## src/rtl/ext_arbiter.sv

```systemverilog
// Two-requester round-robin arbiter feeding an immediate-extension unit.
// One operation in flight: IDLE grants, EXEC computes, DONE pulses valid/ack.
module ext_arbiter #(
  parameter int IMM_W = 16,
  parameter int OUT_W = 32
) (
  input  logic             clk,
  input  logic             rst,
  input  logic             req0,
  input  logic [IMM_W-1:0] imm0,
  input  logic [1:0]       mode0,
  input  logic             req1,
  input  logic [IMM_W-1:0] imm1,
  input  logic [1:0]       mode1,
  output logic             ack0,
  output logic             ack1,
  output logic [OUT_W-1:0] result,
  output logic             valid,
  output logic             busy
);

  typedef enum logic [1:0] {
    IDLE = 2'd0,
    EXEC = 2'd1,
    DONE = 2'd2
  } state_t;

  state_t           state;
  state_t           state_nxt;
  logic             load;
  logic             grant_sel;
  logic             grant_id;
  logic             last_grant;
  logic [IMM_W-1:0] lat_imm;
  logic [1:0]       lat_mode;

  // Modes: zero-extend, sign-extend, branch offset (sext << 2), upper-immediate.
  function automatic logic [OUT_W-1:0] extend(input logic [IMM_W-1:0] imm,
                                              input logic [1:0]       mode);
    logic [OUT_W-1:0] sx;
    sx = {{(OUT_W-IMM_W){imm[IMM_W-1]}}, imm};
    case (mode)
      2'b00:   extend = {{(OUT_W-IMM_W){1'b0}}, imm};
      2'b01:   extend = sx;
      2'b10:   extend = {sx[OUT_W-3:0], 2'b00};
      2'b11:   extend = {imm, {(OUT_W-IMM_W){1'b0}}};
      default: extend = {OUT_W{1'b0}};
    endcase
  endfunction

  always_ff @(posedge clk or posedge rst) begin
    if (rst) begin
      state <= IDLE;
    end else begin
      state <= state_nxt;
    end
  end

  // On a tie the requester that was not granted last wins.
  always_comb begin
    state_nxt = state;
    load      = 1'b0;
    grant_sel = 1'b0;
    case (state)
      IDLE: begin
        if (req0 || req1) begin
          load      = 1'b1;
          state_nxt = EXEC;
          if (req0 && req1) begin
            grant_sel = ~last_grant;
          end else begin
            grant_sel = req1;
          end
        end else begin
          state_nxt = IDLE;
        end
      end
      EXEC:    state_nxt = DONE;
      DONE:    state_nxt = IDLE;
      default: state_nxt = IDLE;
    endcase
  end

  always_ff @(posedge clk or posedge rst) begin
    if (rst) begin
      lat_imm    <= {IMM_W{1'b0}};
      lat_mode   <= 2'b00;
      grant_id   <= 1'b0;
      last_grant <= 1'b1;
      result     <= {OUT_W{1'b0}};
      valid      <= 1'b0;
      ack0       <= 1'b0;
      ack1       <= 1'b0;
      busy       <= 1'b0;
    end else begin
      busy <= (state_nxt != IDLE);
      if (load) begin
        grant_id <= grant_sel;
        lat_imm  <= grant_sel ? imm1 : imm0;
        lat_mode <= grant_sel ? mode1 : mode0;
      end
      // valid/ack are registered here so they are high exactly during DONE.
      if (state == EXEC) begin
        result <= extend(lat_imm, lat_mode);
        valid  <= 1'b1;
        ack0   <= ~grant_id;
        ack1   <= grant_id;
      end else begin
        valid <= 1'b0;
        ack0  <= 1'b0;
        ack1  <= 1'b0;
      end
      if (state == DONE) begin
        last_grant <= grant_id;
      end
    end
  end

endmodule

```

## config.mk

```make
export PLATFORM = ihp-sg13g2
export DESIGN_NAME = ext_arbiter
export DESIGN_NICKNAME = d
export VERILOG_FILES = /design/src/rtl/ext_arbiter.sv
export SDC_FILE = /design/constraint.sdc
export NUM_CORES = 1
export LEC_CHECK = 0
export BUFFER_PORTS_ARGS = -buffer_cell sg13g2_buf_1
export CAP_MARGIN = 25
export CELL_PAD_IN_SITES_DETAIL_PLACEMENT = 2
export CELL_PAD_IN_SITES_GLOBAL_PLACEMENT = 2
export CORE_AREA = 30 30 134 177
export DETAILED_ROUTE_END_ITERATION = 10
export DIE_AREA = 0 0 164 207
export GPL_ROUTABILITY_DRIVEN = 0
export HOLD_SLACK_MARGIN = 0.08
export PLACE_DENSITY = 0.77
export SYNTH_ARGS = -nofsm -noshare
export SYNTH_HDL_FRONTEND = slang
export SYNTH_SLANG_ARGS = --single-unit
```

## constraint.sdc

```tcl
create_clock -name clk -period 1.9 [get_ports clk]
set_clock_uncertainty 0.1 [all_clocks]
set_input_delay 0.095 -clock clk [delete_from_list [all_inputs] [get_ports clk]]
set_output_delay 0.095 -clock clk [all_outputs]
set_load 0.05 [all_outputs]
```

Yosys cells after proc, flatten, opt, wreduce, memory -nomap -nowiden

Index checks and enable logic that the tools add are counted.

Bits in registers: 58
Bits of input ports: 40
Output and inout port bits: 36
Logic and storage cells: 35

Equal/unequal tests: 5
Multiplexer cells: 13
Bitwise gates (word level): 2
Reductions and logical operators: 5

Operator list:

| operator           | number |
|---|---|
| $pmux 32 s4        | 1 |
| $mux 16            | 1 |
| $mux 1             | 9 |
| $eq 2x2->1 const B | 3 |
| $eq 2x1->1 const B | 2 |
| $logic_not 2->1    | 2 |
| $pmux 2 s2         | 1 |
| $mux 2             | 1 |
| $not 1->1          | 2 |
| $reduce_bool 2->1  | 1 |
| $logic_and 1x1->1  | 1 |
| $logic_or 1x1->1   | 1 |

Depth between registers and ports, before layout

Gate-level depths: netlist of run 1.

Depth in word-level cells: 5
Gate-level depth with buffers: 6
Mapped depth without buffers: 5

Worst setup path before layout of run 1

Ideal clock, no wire load.

Kind: reg2reg
Start: reg state[1]
End: reg result[19]
Library setup time: 0.122 ns
Arrival: 0.841 ns
Data required time: 1.678 ns
Path slack: 0.837 ns
Stages on the path, launching flop included: 6
Buffers on the path: 3
Clock period less this slack: 1.063 ns
Cell sequence: dfrbpq_1 -> nand2b_1 -> buf_1 -> buf_2 -> buf_4 -> o21ai_1

Word-level cells in the longest chain between the ends: 1

RTL lines:

| element                | line | text |
|---|---|---|
| from (decl)            | 28   | `state_t state;` |
| from (signal assigned) | 55   | `state <= state_nxt;` |
| $eq 2x1->1             | 103  | `if (state == EXEC) begin` |
| to (signal assigned)   | 90   | `result <= {OUT_W{1'b0}};` |
| to (signal assigned)   | 104  | `result <= extend(lat_imm, lat_mode);` |
| to (decl)              | 17   | `output logic [OUT_W-1:0] result,` |

Every way passes these cells.
A chain may end at the register's enable or synchronous reset.

Worst setup path after layout of run 1

Start: reg state[1]
End: reg lat_imm[0]

Word-level cells in the longest chain between the ends: 3
Elaborated cells between the ends (all ways): 4
Those cells by class: mux (3); reduce/logical (1)

RTL lines:

| element              | line | text |
|---|---|---|
| $logic_not 2->1 (*)  | 64   | `case (state)` |
| $mux 1               | 64   |  |
| $mux 16              | 99   | `lat_imm <= grant_sel ? imm1 : imm0;` |
| to (signal assigned) | 86   | `lat_imm <= {IMM_W{1'b0}};` |
| to (signal assigned) | 99   |  |
| to (decl)            | 34   | `logic [IMM_W-1:0] lat_imm;` |

Mark *: on every way between the ends. The rest lies on a longest branch, timed or not.

==> impl_metrics.json, run 1 <==
{
  "final-hold-violation-count": 0,
  "violations": "max-fanout violations",
  "max_freq_ghz": 0.622,
  "grt_setup_unrepaired": "no",
  "ys_types": 23,
  "syn-num-nets": 339,
  "cap_violations": 0,
  "setup_viol": 0,
  "io_pins": 76,
  "tritoncts": "done",
  "fin_hold_ws_ps": 151,
  "drive_gt1_share_pct": 5.26,
  "cts_buffers": 17,
  "tap_cells": 0,
  "end_kind": "flop",
  "setup_ws_ps": 293,
  "drc_errors": 0,
  "overflow": 0,
  "dieArea_sq_mm": 0.0339,
  "grt_max_degree": 17,
  "n_fill_cell": 953,
  "syn_inst": 299,
  "die_height_um": 207,
  "grt_usage_pct": 5.83,
  "path_class": "flop to flop",
  "vias": 2627,
  "rows": 38,
  "clockRootBuffer": "buf_8",
  "start_kind": "flop",
  "clockBufferDepth": 2,
  "antenna_left": 0,
  "cp_data_arrival_time_ps": 1680,
  "io_buffers": 75,
  "cts_resized": 0,
  "dpl_cell_area_sq_mm": 0.00571,
  "syn_to_final_growth_pct": 39.1,
  "ys_ff_latch": 57,
  "syn_area_sq_mm": 0.00511,
  "viasPerCell": 5.76,
  "p_per_area_mw_per_mm2": 973,
  "relSlewSlack_pct": 89.1,
  "p_total_mw": 6.91,
  "cellLeakagePower_nw": 530,
  "clock_latency_ps": 290,
  "layout_common_cells": "buf_1, dfrbpq_1, o21ai_1",
  "cp.required_ps": 1970,
  "place_hpwl_um": 10400,
  "period_minus_slack_ps": 1610,
  "cts-htree-levels": 4,
  "tightestPinTransition_ps": 272,
  "synth-main-ff-cell": "dfrbpq_1",
  "wire_per_inst_um": 30.7,
  "fin_nets": 491,
  "hold_path.class": "input port to flop",
  "drv_slew": 0,
  "cts.clk_slew.worst_paths_ps": 30,
  "drt-total-wl_um": 14000,
  "layout_commonest_cell": "buf_1",
  "grt_pass1_wl_um": 21200,
  "cts_sinks": 57,
  "die_x_um": 164,
  "first_iter_violations": 120,
  "pre_cts_ws_ps": 645,
  "ir_drop_mv": 28.1,
  "grt_pass1_vias": 2831,
  "finalSetupTns_ps": 0,
  "drtPass1Iterations": 4,
  "outcome": "finished, violations left",
  "start_util_pct": 34.3,
  "critical_path_peak_fanout": 8,
  "num_antenna_cells": 0,
  "drv_fanout": 1,
  "syn_avg_cell_area_sq_um": 17.1,
  "yosysWarnings": 1,
  "ys_seq_area_share_pct": 54.7,
  "min_period_over_period_pct": 84.6,
  "core_area_sq_mm": 0.0149,
  "antenna_found_initial": 0,
  "design_area_sq_mm": 0.00710
}
[cells in the mapped netlist, types with 2 or more instances]
cell type / instances / area, sq um
a21oi_1: 31 / 281
buf_4: 5 / 72.6
buf_2: 7 / 63.5
buf_8: 3 / 70.8
mux2_1: 2 / 36.3
nand2b_1: 21 / 191
nor2_1: 19 / 138
nand2_1: 37 / 269
a21o_1: 27 / 343
nand3b_1: 13 / 165
inv_1: 5 / 27.2
buf_1: 10 / 72.6
a22oi_1: 2 / 21.7
o21ai_1: 52 / 472
dfrbpq_1: 57 / 2790
[routing by layer]
| layer | vias up | global-route usage [%] | share of wire (%) | wire length (um) |
|---|---|---|---|---|
| Metal1 | 1376 | - | - | - |
| Metal5 | - | 0 | 0 | 0 |
| Metal4 | 0 | 0 | 1.4 | 200 |
| Metal2 | 1224 | 16.1 | 59 | 8270 |
| Metal3 | 27 | 8.12 | 39 | 5530 |
[sequential cells by signal (all words and copies together), names as in the netlist]
signal,flops
busy,1
ack0,1
grant_id,1
result,32
ack1,1
lat_imm,16
last_grant,1
state,2
lat_mode,2
[worst paths after layout]
path / startpoint / endpoint / slack, ps / depth (start not counted)
min in group asynchronous: rst / lat_imm[4] / 430 / 3
max reg2reg: state[1] / lat_imm[0] / 290 / 7
max in group asynchronous: rst / lat_imm[14] / 780 / 5
min reg2reg: result[27] / result[27] / 180 / 2
min: req1 / grant_id / 150 / 4
max: state[1] / lat_imm[0] / 290 / 7
[through the flow]
stage / cells / utilization (%)
floorplan: 299 / -
global placement: 395 / 38.3
detailed placement: 395 / 38.3
CTS: 456 / 47.7
global route: 456 / 47.7
finish: 456 / 47.7
[critical path, cell delays in order, from the launching register on]
cell and delay (ps):
dfrbpq_1 210, nor2_2 90, and3_1 140, buf_1 150
buf_1 210, a21oi_1 130, a22oi_1 80, dlygate4sd3_1 380
[layout make-up]
type | instances | area [sq um] | area share (%)
Clock buffer | 17 | 749 | 10.6
Multi-Input combinational cell | 211 | 2000 | 28.1
Timing Repair Buffer | 158 | 1490 | 20.9
Inverter | 6 | 38.1 | 0.537
Clock inverter | 7 | 38.1 | 0.537
Sequential cell | 57 | 2790 | 39.3
[report_power, final]
group	switching, mW	total (mW)	internal (mW)
logic	1.52	2.49	0.974
registers	0.263	2.68	2.42
clock network	0.468	1.74	1.27
[cell families (layout without fill, tap and decap cells)]
family          Yosys count  count (layout)  share of synthesized area, %
buf+inv                  31             188                          6.22
compound gates          112             112                          21.9
simple gates             97              97                          16.5
flops                    57              57                          54.7
mux                       2               2                         0.711
[timing repair]
| action | CTS | global route |
|---|---|---|
| setup buffers | 0 | 0 |
| endpoints found under the hold margin | 22 | 0 |
| hold buffers | 37 | 0 |
No activity file was read; power rests on OpenSTA's default activity.
==> run 2: changes to the inputs <==
Settings changed: CORE_AREA 30 30 134 177 to 30 30 138 184, DIE_AREA 0 0 164 207 to 0 0 168 214, PLACE_DENSITY 0.77 to 0.74.
Clock period 1.9 ns to 1.3 ns, I/O delays scaled along.
==> run 2 against run 1 <==
  * The run still ends with max-fanout violations unresolved
  * Fmax is 29% higher
  * Largest power group unchanged
  * Largest cell class unchanged
  * Critical path depth is 2 lower
  * First-iteration DRC count is 3.3% lower
  * Critical endpoint is now lat_imm[9]
==> impl_metrics.json, run 2 (same netlist as run 1, synthesis figures left out) <==
{
  "outcome": "finished, violations left",
  "violations": "max-fanout violations",
  "critical_path_peak_fanout": 7,
  "overflow": 0,
  "drv_fanout": 1,
  "drc_errors": 0,
  "tightestPinTransition_ps": 276,
  "min_to": "lat_imm[0]",
  "drt-metal2-wl_um": 8160,
  "pre_cts_ws_ps": 162,
  "drtPass1Iterations": 4,
  "min_period_over_period_pct": 95.9,
  "io_buffers": 75,
  "rr_endpoint": "lat_imm[9]",
  "cp_slowest_cell": "dlygate4sd3_1",
  "die_x_um": 168,
  "io_pins": 76,
  "viasPerCell": 5.61,
  "end_kind": "flop",
  "largest_reg_flops": 32,
  "cp.required_ps": 1360,
  "reg_top3": "result x32, lat_imm x16",
  "cellLeakagePower_nw": 607,
  "clock_latency_ps": 290,
  "start_kind": "flop",
  "dr_wl_metal4_um": 174,
  "max_freq_ghz": 0.802,
  "regMostFlops": "result",
  "grt_usage_pct": 5.50,
  "cap_violations": 0,
  "setup_viol": 0,
  "setup_ws_ps": 53.3,
  "multi_input_area_sq_mm": 0.00200,
  "grt_pass1_vias": 3031,
  "rrSetupSlack_ps": 50,
  "p_per_area_mw_per_mm2": 1350,
  "dieArea_sq_mm": 0.0360,
  "rows": 40,
  "placed_cells": 404,
  "whs_path_depth": 4,
  "rr_startpoint": "last_grant",
  "num_antenna_cells": 0,
  "tritoncts": "done",
  "fin_nets": 506,
  "wire_per_inst_um": 29.7,
  "grt_max_degree": 17,
  "layout_common_cells": "buf_1, dfrbpq_1, o21ai_1",
  "cts.clk_slew.worst_paths_ps": 30,
  "n_fill_cell": 1052,
  "worstHoldStart": "req1",
  "route.metal3.wl_um": 5640,
  "drive_gt1_share_pct": 7.43,
  "fin_cells": 471,
  "antenna_found_initial": 0,
  "layout_commonest_cell": "buf_1",
  "clockRootBuffer": "buf_8",
  "seq_area_sq_mm": 0.00279,
  "cp_data_arrival_time_ps": 1310,
  "antenna_left": 0,
  "tap_cells": 0,
  "ir_drop_mv": 9.92,
  "path_cells": "nand2b_1 > and3_2 > nor2_1 > dlygate4sd3_1 > o21ai_1",
  "start_util_pct": 31.4,
  "cts_sinks": 57,
  "core_area_sq_mm": 0.0163,
  "drt-total-wl_um": 14000,
  "first_iter_violations": 116,
  "syn_to_final_growth_pct": 42.6,
  "die_height_um": 214,
  "period_minus_slack_ps": 1250,
  "place_hpwl_um": 10800,
  "final-hold-violation-count": 0,
  "path_class": "flop to flop",
  "relSlewSlack_pct": 89.0,
  "drv_slew": 0,
  "grt_pass1_wl_um": 21500,
  "hold_path.class": "input port to flop",
  "crit_path_max_incr_delay_ps": 380,
  "vias": 2644,
  "reg2reg_depth": 5,
  "cts_buffers": 17,
  "clockBufferDepth": 2,
  "cts-htree-levels": 4
}
==> run 2: cell count changes in the layout (fill, tap and decap cells not counted), sizes merged <==
cell / previous run / this run
dlygate4sd3: 37 / 40
buf: 138 / 150
==> run 2: layout make-up <==
cell class,instances,share of cell area (%)
Clock buffer,17,10.3
Multi-Input combinational cell,211,27.4
Clock inverter,7,0.523
Inverter,6,0.548
Sequential cell,57,38.4
Timing Repair Buffer,173,22.9
==> run 2: worst max path at each step <==
stage	start	to	slack, ps	cells after the start
floorplan	state[1]	result[19]	240	5
global placement	state[1]	result[22]	180	5
detailed placement	state[1]	result[21]	160	5
CTS	state[1]	lat_imm[1]	20	6
global route	last_grant	lat_imm[9]	-20	5
finish	last_grant	lat_imm[9]	50	5
==> run 2: layer usage <==
| metal | GRT usage (%) | share of wire (%) |
|---|---|---|
| Metal4 | 0 | 1.2 |
| Metal2 | 14.9 | 58 |
| Metal3 | 7.94 | 40 |
| Metal5 | 0 | 0 |
==> run 2: metrics by stage <==
step / utilization [%] / TNS (ps) / cell area (sq um) / hold slack [ps] / total power [mW]
6_report: 44.8 / 0 / 7280 / 112 / 9.79
5_1_grt: 44.8 / -22.4 / 7280 / 128 / 10.4
4_1_cts: 44.6 / 0 / 7260 / 99.1 / 9.90
3_5_place_dp: 35.8 / 0 / 5820 / 150 / 7.22
3_3_place_gp: 35.8 / 0 / 5820 / 148 / 7.12
2_1_floorplan: - / 0 / 5110 / 73.1 / 6.24
==> run 2: worst max-delay path, delay by kind of cell, from the launching register on <==
| family | cells | cell delay [ps] |
|---|---|---|
| buf+inv | 1 | 380 |
| simple gates | 3 | 340 |
| flops | 1 | 190 |
| compound gates | 1 | 90 |
==> run 2: power by group <==
| group | switching, mW | total [mW] | internal, mW |
|---|---|---|---|
| registers | 0.362 | 3.90 | 3.54 |
| clock network | 0.666 | 2.52 | 1.85 |
| logic | 2.17 | 3.38 | 1.20 |
| total | 3.20 | 9.79 | 6.59 |
==> run 2: what timing repair did <==
action                                  4_1_cts  5_1_grt
endpoints found under the setup margin        0        3
setup buffers                                 0        3
gates resized for setup                       0        2
endpoints found under the hold margin        21        0
hold buffers                                 40        0
